**src/rtl/sccb_pkg.sv**
```systemverilog
// Shared types and constants for the SCCB responder and its line synchronizer.
package sccb_pkg;

   typedef enum logic [3:0] {
      S_IDLE,
      S_ID,
      S_ID_ACK,
      S_SUB,
      S_SUB_ACK,
      S_WDATA,
      S_WDATA_ACK,
      S_RDATA,
      S_RNA,
      S_IGNORE
   } sccb_rsp_state_t;

   localparam logic [7:0] DEV_ID_DEFAULT      = 8'h42;
   localparam int         BITS_PER_PHASE      = 8;
   localparam int         SYNC_STAGES_DEFAULT = 2;

   // States in which a START/STOP that lands between bits is a framing error
   function automatic logic in_byte_state(input sccb_rsp_state_t s);
      return (s == S_ID) || (s == S_SUB) || (s == S_WDATA) || (s == S_RDATA);
   endfunction

endpackage

```
**src/rtl/sccb_line_sync.sv**
```systemverilog
// Synchronizes SIO_C/SIO_D into CLK_25M and derives clock edges plus START/STOP.
module sccb_line_sync
   import sccb_pkg::*;
#(
   parameter int SYNC_STAGES = SYNC_STAGES_DEFAULT
) (
   input  logic i_clk,
   input  logic i_rst,
   input  logic i_sio_c,
   input  logic i_sio_d,
   output logic o_sc,
   output logic o_sd,
   output logic o_sc_rise,
   output logic o_sc_fall,
   output logic o_start,
   output logic o_stop
);

   logic [SYNC_STAGES-1:0] r_sc_sync;
   logic [SYNC_STAGES-1:0] r_sd_sync;
   logic                   r_sc_prev;
   logic                   r_sd_prev;
   logic                   w_sc;
   logic                   w_sd;

   // Reset to the idle-bus level so release of RST never looks like an edge
   always_ff @(posedge i_clk or posedge i_rst) begin
      if (i_rst) begin
         r_sc_sync <= '1;
         r_sd_sync <= '1;
         r_sc_prev <= 1'b1;
         r_sd_prev <= 1'b1;
      end else begin
         r_sc_sync <= {r_sc_sync[SYNC_STAGES-2:0], i_sio_c};
         r_sd_sync <= {r_sd_sync[SYNC_STAGES-2:0], i_sio_d};
         r_sc_prev <= w_sc;
         r_sd_prev <= w_sd;
      end
   end

   assign w_sc      = r_sc_sync[SYNC_STAGES-1];
   assign w_sd      = r_sd_sync[SYNC_STAGES-1];
   assign o_sc      = w_sc;
   assign o_sd      = w_sd;
   assign o_sc_rise = w_sc & ~r_sc_prev;
   assign o_sc_fall = ~w_sc & r_sc_prev;
   assign o_start   = w_sc & r_sc_prev & r_sd_prev & ~w_sd;
   assign o_stop    = w_sc & r_sc_prev & ~r_sd_prev & w_sd;

endmodule

```
**src/rtl/sccb_responder.sv**
```systemverilog
// SCCB target for OV7670-style config traffic, backed by a 256x8 register model.
// state       | meaning
// IDLE        | bus free, waiting for START
// ID          | shifting in the device ID byte
// ID_ACK      | ACKing the ID (OE from bit-8 fall to 9th-clock fall)
// SUB         | shifting in the sub-address into the pointer
// SUB_ACK     | ACKing the sub-address
// WDATA       | shifting in the write data byte
// WDATA_ACK   | ACKing the data byte
// RDATA       | driving regfile[ptr] MSB first
// RNA         | master's NA/ACK bit, line released
// IGNORE      | not ours or done; wait for STOP/START
module sccb_responder
   import sccb_pkg::*;
#(
   parameter logic [7:0] DEV_ID      = DEV_ID_DEFAULT,
   parameter int         SYNC_STAGES = SYNC_STAGES_DEFAULT
) (
   input  logic       CLK_25M,
   input  logic       RST,
   input  logic       SIO_C,
   input  logic       SIO_D_IN,
   output logic       SIO_D_OE,
   output logic       WR_STB,
   output logic [7:0] WR_ADDR,
   output logic [7:0] WR_DATA,
   output logic       BUSY,
   output logic       ERR
);

   sccb_rsp_state_t r_state, w_state_nxt;
   logic [2:0]      r_cnt;
   logic            r_pend;
   logic [7:0]      r_shift;
   logic [7:0]      r_ptr;
   logic [7:0]      r_rd_shift;
   logic            r_rw;
   logic [7:0]      r_regs [256];
   logic            r_oe, r_busy, r_err, r_wr_stb;
   logic [7:0]      r_wr_addr, r_wr_data;
   logic            w_oe_nxt, w_busy_nxt, w_err_nxt, w_wr_stb_nxt;
   logic            w_sc, w_sd, w_sc_rise, w_sc_fall, w_start, w_stop;
   logic [7:0]      w_byte;
   logic            w_last_bit, w_ack_done, w_id_match, w_mid_byte;

   sccb_line_sync #(.SYNC_STAGES(SYNC_STAGES)) u_sync (
      .i_clk     (CLK_25M),
      .i_rst     (RST),
      .i_sio_c   (SIO_C),
      .i_sio_d   (SIO_D_IN),
      .o_sc      (w_sc),
      .o_sd      (w_sd),
      .o_sc_rise (w_sc_rise),
      .o_sc_fall (w_sc_fall),
      .o_start   (w_start),
      .o_stop    (w_stop)
   );

   assign w_byte     = {r_shift[6:0], w_sd};
   assign w_last_bit = w_sc_rise && (r_cnt == 3'(BITS_PER_PHASE - 1));
   assign w_ack_done = w_sc_fall && (r_cnt == 3'd1);
   assign w_id_match = (w_byte[7:1] == DEV_ID[7:1]);
   // The SIO_C rise that precedes a normal START/STOP is not a completed bit
   assign w_mid_byte = (r_cnt != 3'd0) && !((r_cnt == 3'd1) && r_pend);

   always_ff @(posedge CLK_25M or posedge RST) begin
      if (RST) r_state <= S_IDLE;
      else     r_state <= w_state_nxt;
   end

   always_comb begin
      w_state_nxt = r_state;
      if (w_start) begin
         w_state_nxt = S_ID;
      end else if (w_stop) begin
         w_state_nxt = S_IDLE;
      end else begin
         case (r_state)
            S_ID:        if (w_last_bit) w_state_nxt = w_id_match ? S_ID_ACK : S_IGNORE;
            S_ID_ACK:    if (w_ack_done) w_state_nxt = r_rw ? S_RDATA : S_SUB;
            S_SUB:       if (w_last_bit) w_state_nxt = S_SUB_ACK;
            S_SUB_ACK:   if (w_ack_done) w_state_nxt = S_WDATA;
            S_WDATA:     if (w_last_bit) w_state_nxt = S_WDATA_ACK;
            S_WDATA_ACK: if (w_ack_done) w_state_nxt = S_IGNORE;
            S_RDATA:     if (w_last_bit) w_state_nxt = S_RNA;
            S_RNA:       if (w_sc_rise)  w_state_nxt = S_IGNORE;
            default:     w_state_nxt = r_state;
         endcase
      end
   end

   always_comb begin
      w_oe_nxt     = r_oe;
      w_busy_nxt   = r_busy;
      w_err_nxt    = 1'b0;
      w_wr_stb_nxt = 1'b0;
      if (w_start || w_stop) begin
         w_oe_nxt  = 1'b0;
         w_err_nxt = in_byte_state(r_state) && w_mid_byte;
         if (w_stop) w_busy_nxt = 1'b0;
      end else begin
         case (r_state)
            S_ID: if (w_last_bit) begin
               w_busy_nxt = w_id_match;
               w_err_nxt  = !w_id_match;
            end
            S_ID_ACK: if (w_sc_fall) begin
               if (r_cnt == 3'd0)   w_oe_nxt = 1'b1;
               else if (w_ack_done) w_oe_nxt = r_rw ? ~r_regs[r_ptr][7] : 1'b0;
            end
            S_SUB_ACK, S_WDATA_ACK: if (w_sc_fall) begin
               if (r_cnt == 3'd0)   w_oe_nxt = 1'b1;
               else if (w_ack_done) w_oe_nxt = 1'b0;
            end
            S_WDATA: if (w_last_bit) w_wr_stb_nxt = 1'b1;
            S_RDATA: if (w_sc_fall) w_oe_nxt = ~r_rd_shift[6];
            S_RNA:   if (!w_sc) w_oe_nxt = 1'b0;
            default: w_oe_nxt = r_oe;
         endcase
      end
   end

   always_ff @(posedge CLK_25M or posedge RST) begin
      if (RST) begin
         r_cnt      <= '0;
         r_pend     <= 1'b0;
         r_shift    <= '0;
         r_ptr      <= '0;
         r_rd_shift <= '0;
         r_rw       <= 1'b0;
         r_oe       <= 1'b0;
         r_busy     <= 1'b0;
         r_err      <= 1'b0;
         r_wr_stb   <= 1'b0;
         r_wr_addr  <= '0;
         r_wr_data  <= '0;
         for (int i = 0; i < 256; i++) r_regs[i] <= '0;
      end else begin
         r_oe     <= w_oe_nxt;
         r_busy   <= w_busy_nxt;
         r_err    <= w_err_nxt;
         r_wr_stb <= w_wr_stb_nxt;
         if (w_start || w_stop) begin
            r_cnt  <= '0;
            r_pend <= 1'b0;
         end else begin
            case (r_state)
               S_ID, S_SUB, S_WDATA, S_RDATA: begin
                  if (w_sc_rise) begin
                     r_shift <= w_byte;
                     r_cnt   <= r_cnt + 3'd1;
                     r_pend  <= 1'b1;
                  end else if (w_sc_fall) begin
                     r_pend  <= 1'b0;
                  end
               end
               S_ID_ACK, S_SUB_ACK, S_WDATA_ACK: begin
                  r_pend <= 1'b0;
                  if (w_sc_rise)       r_cnt <= r_cnt + 3'd1;
                  else if (w_ack_done) r_cnt <= '0;
               end
               default: r_pend <= 1'b0;
            endcase
            if (r_state == S_ID && w_last_bit)  r_rw  <= w_sd;
            if (r_state == S_SUB && w_last_bit) r_ptr <= w_byte;
            if (r_state == S_WDATA && w_last_bit) begin
               r_regs[r_ptr] <= w_byte;
               r_wr_addr     <= r_ptr;
               r_wr_data     <= w_byte;
            end
            if (r_state == S_ID_ACK && w_ack_done && r_rw)
               r_rd_shift <= r_regs[r_ptr];
            else if (r_state == S_RDATA && w_sc_fall)
               r_rd_shift <= {r_rd_shift[6:0], 1'b0};
         end
      end
   end

   assign SIO_D_OE = r_oe;
   assign WR_STB   = r_wr_stb;
   assign WR_ADDR  = r_wr_addr;
   assign WR_DATA  = r_wr_data;
   assign BUSY     = r_busy;
   assign ERR      = r_err;

endmodule

```
**config.mk**
```make
export PLATFORM = asap7
export DESIGN_NAME = sccb_responder
export DESIGN_NICKNAME = d
export VERILOG_FILES = /design/src/rtl/sccb_pkg.sv /design/src/rtl/sccb_line_sync.sv /design/src/rtl/sccb_responder.sv
export SDC_FILE = /design/constraint.sdc
export NUM_CORES = 2
export LEC_CHECK = 0
export BUFFER_PORTS_ARGS = -buffer_cell BUFx2_ASAP7_75t_R
export CAP_MARGIN = 20
export CORE_ASPECT_RATIO = 1.2
export CORE_MARGIN = 1.5
export CORE_UTILIZATION = 45
export CORNER = TC
export CTS_CLUSTER_SIZE = 28
export DETAILED_ROUTE_END_ITERATION = 7
export PLACE_DENSITY_LB_ADDON = 0.25
export SLEW_MARGIN = 30
export SYNTH_ARGS = -nofsm -noshare
export SYNTH_HDL_FRONTEND = slang
export SYNTH_HIERARCHICAL = 1
export SYNTH_MINIMUM_KEEP_SIZE = 0
export SYNTH_SLANG_ARGS = --single-unit
export TNS_END_PERCENT = 100
```
**constraint.sdc**
```tcl
# times in ps, capacitances in fF
create_clock -name CLK_25M -period 12590 [get_ports CLK_25M]
set_clock_uncertainty 5 [all_clocks]
set_input_delay 629.5 -clock CLK_25M [delete_from_list [all_inputs] [get_ports CLK_25M]]
set_output_delay 629.5 -clock CLK_25M [all_outputs]
set_load 1 [all_outputs]
```
==> parameters.txt <==
Parameter                              Value

Status
  Result of the run    finished with violations
  Failing checks    max-slew violations

GRT
  Largest net degree at the start of global routing    about 160
  Grt ovf    0
  Vias in the first global route    105,099
  Global-route wire length before repair    65,200 um
  Total Routing Usage GR    0.126

Route
  Vias per std cell    just under 9
  Starting DRT DRC Count    3,387
  Post-route DRC violation count    0
  Number of antenna-violating nets in the routed design    0
  Detailed Route WL    about 45,000 um
  Routed wire length on M3    23,400 um
  Vias    121,383
  M2 Routed Length    14,600 um
  Average wire length per cell after detail routing    3.21 um
  Number of detailed-routing iterations run before antenna repair    7
  M4 wirelength from detailed routing    roughly 5800 um

Setup path
  Startpoint of the worst-slack reg-to-reg timing path    u_sync/r_sd_sync[1]
  CP arrival    1309 ps
  Endpoint of the lowest-slack register-to-register path    r_regs[472]
  Largest fanout on the critical path    74
  Type of the setup path with the least slack    input port to async pin
  Timing endpoint of the critical path    r_regs[1338]
  Reg2Reg Setup Slack    roughly 12,000 ps
  Data required time at the worst endpoint    12,716 ps
  Count of cells along the worst register-to-register path    10
  Sort of element at the start of the critical path    input port
  Nature of the critical path endpoint    async pin
  Beginning of the critical path    RST

Pwr
  Total Power Consumption    354 uW
  Leak Pwr    about 1600 nW
  Comb pwr share    0.183
  Highest ir drop seen on vdd    0.231 mV
  Internal power component    228 uW
  Switching power    124 uW
  Sequential share of power    0.309
  Clock Power Share    0.508
  Sw frac    0.351
  PD cells    195 nW/um^2

Placement
  Count of input and output buffers    23
  Routability congestion estimate    0.584
  Post-placement cell area    1720 sq um
  Estimated wirelength of the detail-placed design    26,400 um

Die
  Total Die Area    about 4100 sq um
  Initial Util    0.453
  Count of pins on the block boundary    24
  Number of core rows    246
  Die span in y    ~70 um
  Die extent in x    58.7 um
  Placeable core area    3690 sq um

Hold path
  Min-delay worst type    register to register

Clocking
  TritonCTS clock tree    done
  Post-CTS setup repair buffer count    0
  Clock input transition at the sequential cells of the worst setup and hold paths    17 ps
  Library cell used as clock root buffer    BUFx16f
  Number of buffers added to fix hold violations after cts    0
  H-tree Lvls    3
  Max Root-Sink Buffers    3
  Inserted Clock Buffers    ~110
  Clock latency reported for the late side of the worst-skew pair    roughly 120 ps
  Post_cts resized    0
  Clock sink count    2,105

STA
  Final Critical Period    approximately 1200 ps
  Max transition margin    -0.155
  Fin. max-slew vios    98
  Final Hold Fails    0
  Fin Hold WS    52.2 ps
  Fraction of the cycle the final worst path needs    0.0939
  RSZ-0062 raised after global routing    no
  Final count of negative-setup-slack endpoints    0
  Final total negative setup slack    0 ps
  Maximum achievable frequency    846 MHz
  Transition time at the pin with the least slew margin    roughly 370 ps

Synthesis
  Share of the synthesized area in the top cell type    0.477
  Yosys top cell by area    DFFASRHQNx1
  Synth unique cells    35
  Mean instance size in the synthesized netlist    between 0.1 and 0.15 sq um
  Fraction of synthesis flops using an asynchronous set or reset pin    1.00
  Flop and latch count out of synthesis    2,105
  Cell types occupying the most area after synthesis    DFFASRHQNx1, AOI21x1, NAND2x1, AND3x1, OA211x2
  Proportion of synthesized chip area in sequential cells    0.477
  Top FF cell, synth    DFFASRHQNx1
  Warning count from the yosys run    33
  Cell Area, Synth    1670 sq um
  Synthesized netlist cell count    11,768

Finish
  Share of final-layout standard cells stronger than drive strength 1    0.193
  Synthesis-to-finish area growth    8.41%
  Commonest cells after routing, fill and taps aside    DFFASRHQNx1, TIEHIx1, NAND2x1
  Finished Cell Area    ~1800 sq um
  Count of inserted antenna diode cells    0
  Final #Nets    13,072
  Filler cell count    17,836

Job
  Maximum capacitance violations    0
==> per-layer routing <==
layer / vias to the layer above / share of wire / track usage
M1: 40731 / - / -
M2: 70745 / 0.33 / 0.294
M3: 9412 / 0.52 / 0.275
M4: 493 / 0.13 / 0.0275
M5: 2 / 0.020 / 0.0173
M6: 0 / 0.00013 / 0
M7: - / 0 / 0
==> power by group through the flow <==
stage | Clock (mW) | Sequential, mW | Combinational, mW
finish | 0.180 | 0.109 | 0.0648
floorplan | 0 | 0.111 | 0.0495
CTS | 0.180 | 0.110 | 0.0589
detailed placement | 0 | 0.113 | 0.0588
global route | 0.186 | 0.109 | 0.0671
global placement | 0 | 0.113 | 0.0572
==> how the worst min path moves through the flow <==
stage / from / endpoint / slack, ps / cells after the start
after floorplan: u_sync/r_sc_sync[0] / u_sync/r_sc_sync[1] / 42 / 1
after global placement: r_regs[1775] / r_regs[1775] / 53 / 1
after detailed placement: r_regs[1226] / r_regs[1226] / 53 / 1
after CTS: r_regs[1226] / r_regs[1226] / 53 / 1
after global routing: r_regs[715] / r_regs[715] / 53 / 1
final: r_regs[226] / r_regs[226] / 52 / 1
==> critical path: stages <==
cell and delay [ps]:
BUFx2 21, INVx4 38, BUFx6f 56, BUFx24 49, BUFx3 92, BUFx6f 59
BUFx3 68, BUFx16f 35, BUFx3 76
==> cell usage after synthesis (31+ instances only) <==
| library cell | count |
|---|---|
| AOI21x1 | 1317 |
| BUFx2 | 979 |
| OA211x2 | 1029 |
| OR3x1 | 418 |
| AO33x2 | 61 |
| NAND2x1 | 1673 |
| OA33x2 | 72 |
| AND3x1 | 1435 |
| BUFx3 | 222 |
| INVx1 | 1070 |
| OA21x2 | 811 |
| DFFASRHQNx1 | 2105 |
| AND2x2 | 31 |
| AO21x1 | 426 |
==> logic make-up (layout without fill, tap and decap cells) <==
family | count (synthesis) | after routing | share of synthesized area
buffers and inverters | 2291 | 1584 | 0.0837
DFF | 2105 | 2105 | 0.477
and+or+nand+nor | 3635 | 3635 | 0.191
AOI/OAI and AO/OA | 3735 | 3735 | 0.248
other | 2 | 2105 | 0.0000523
==> final cells by class <==
type	instances	area (sq um)	share of cell area
clock buffer	179	60.2	0.0332
clock inverter	31	3.57	0.00197
inverter	1074	47.4	0.0261
multi-input combinational	7370	735	0.405
sequential	2105	798	0.440
tap	740	21.6	0.0119
tie	2105	92.1	0.0508
timing repair buffer	300	55.9	0.0308
==> stage by stage <==
step | std cells | setup WS, ps | util
floorplan | 13871 | 6038 | -
global route | 13904 | 11422 | 0.491
global placement | 13607 | 11334 | 0.465
detailed placement | 13620 | 11311 | 0.466
finish | 13904 | 11408 | 0.491
CTS | 13830 | 11461 | 0.483
==> sequential cells by signal, indices dropped and copies added (netlist names), 2 cells and up <==
signal and count:
u_sync/r_sd_sync 2, r_cnt 3, WR_ADDR 8, r_ptr 8, WR_DATA 8, r_rd_shift 7
r_state 4, u_sync/r_sc_sync 2, r_regs 2048, r_shift 7
No activity file was read; power rests on OpenSTA's default activity.
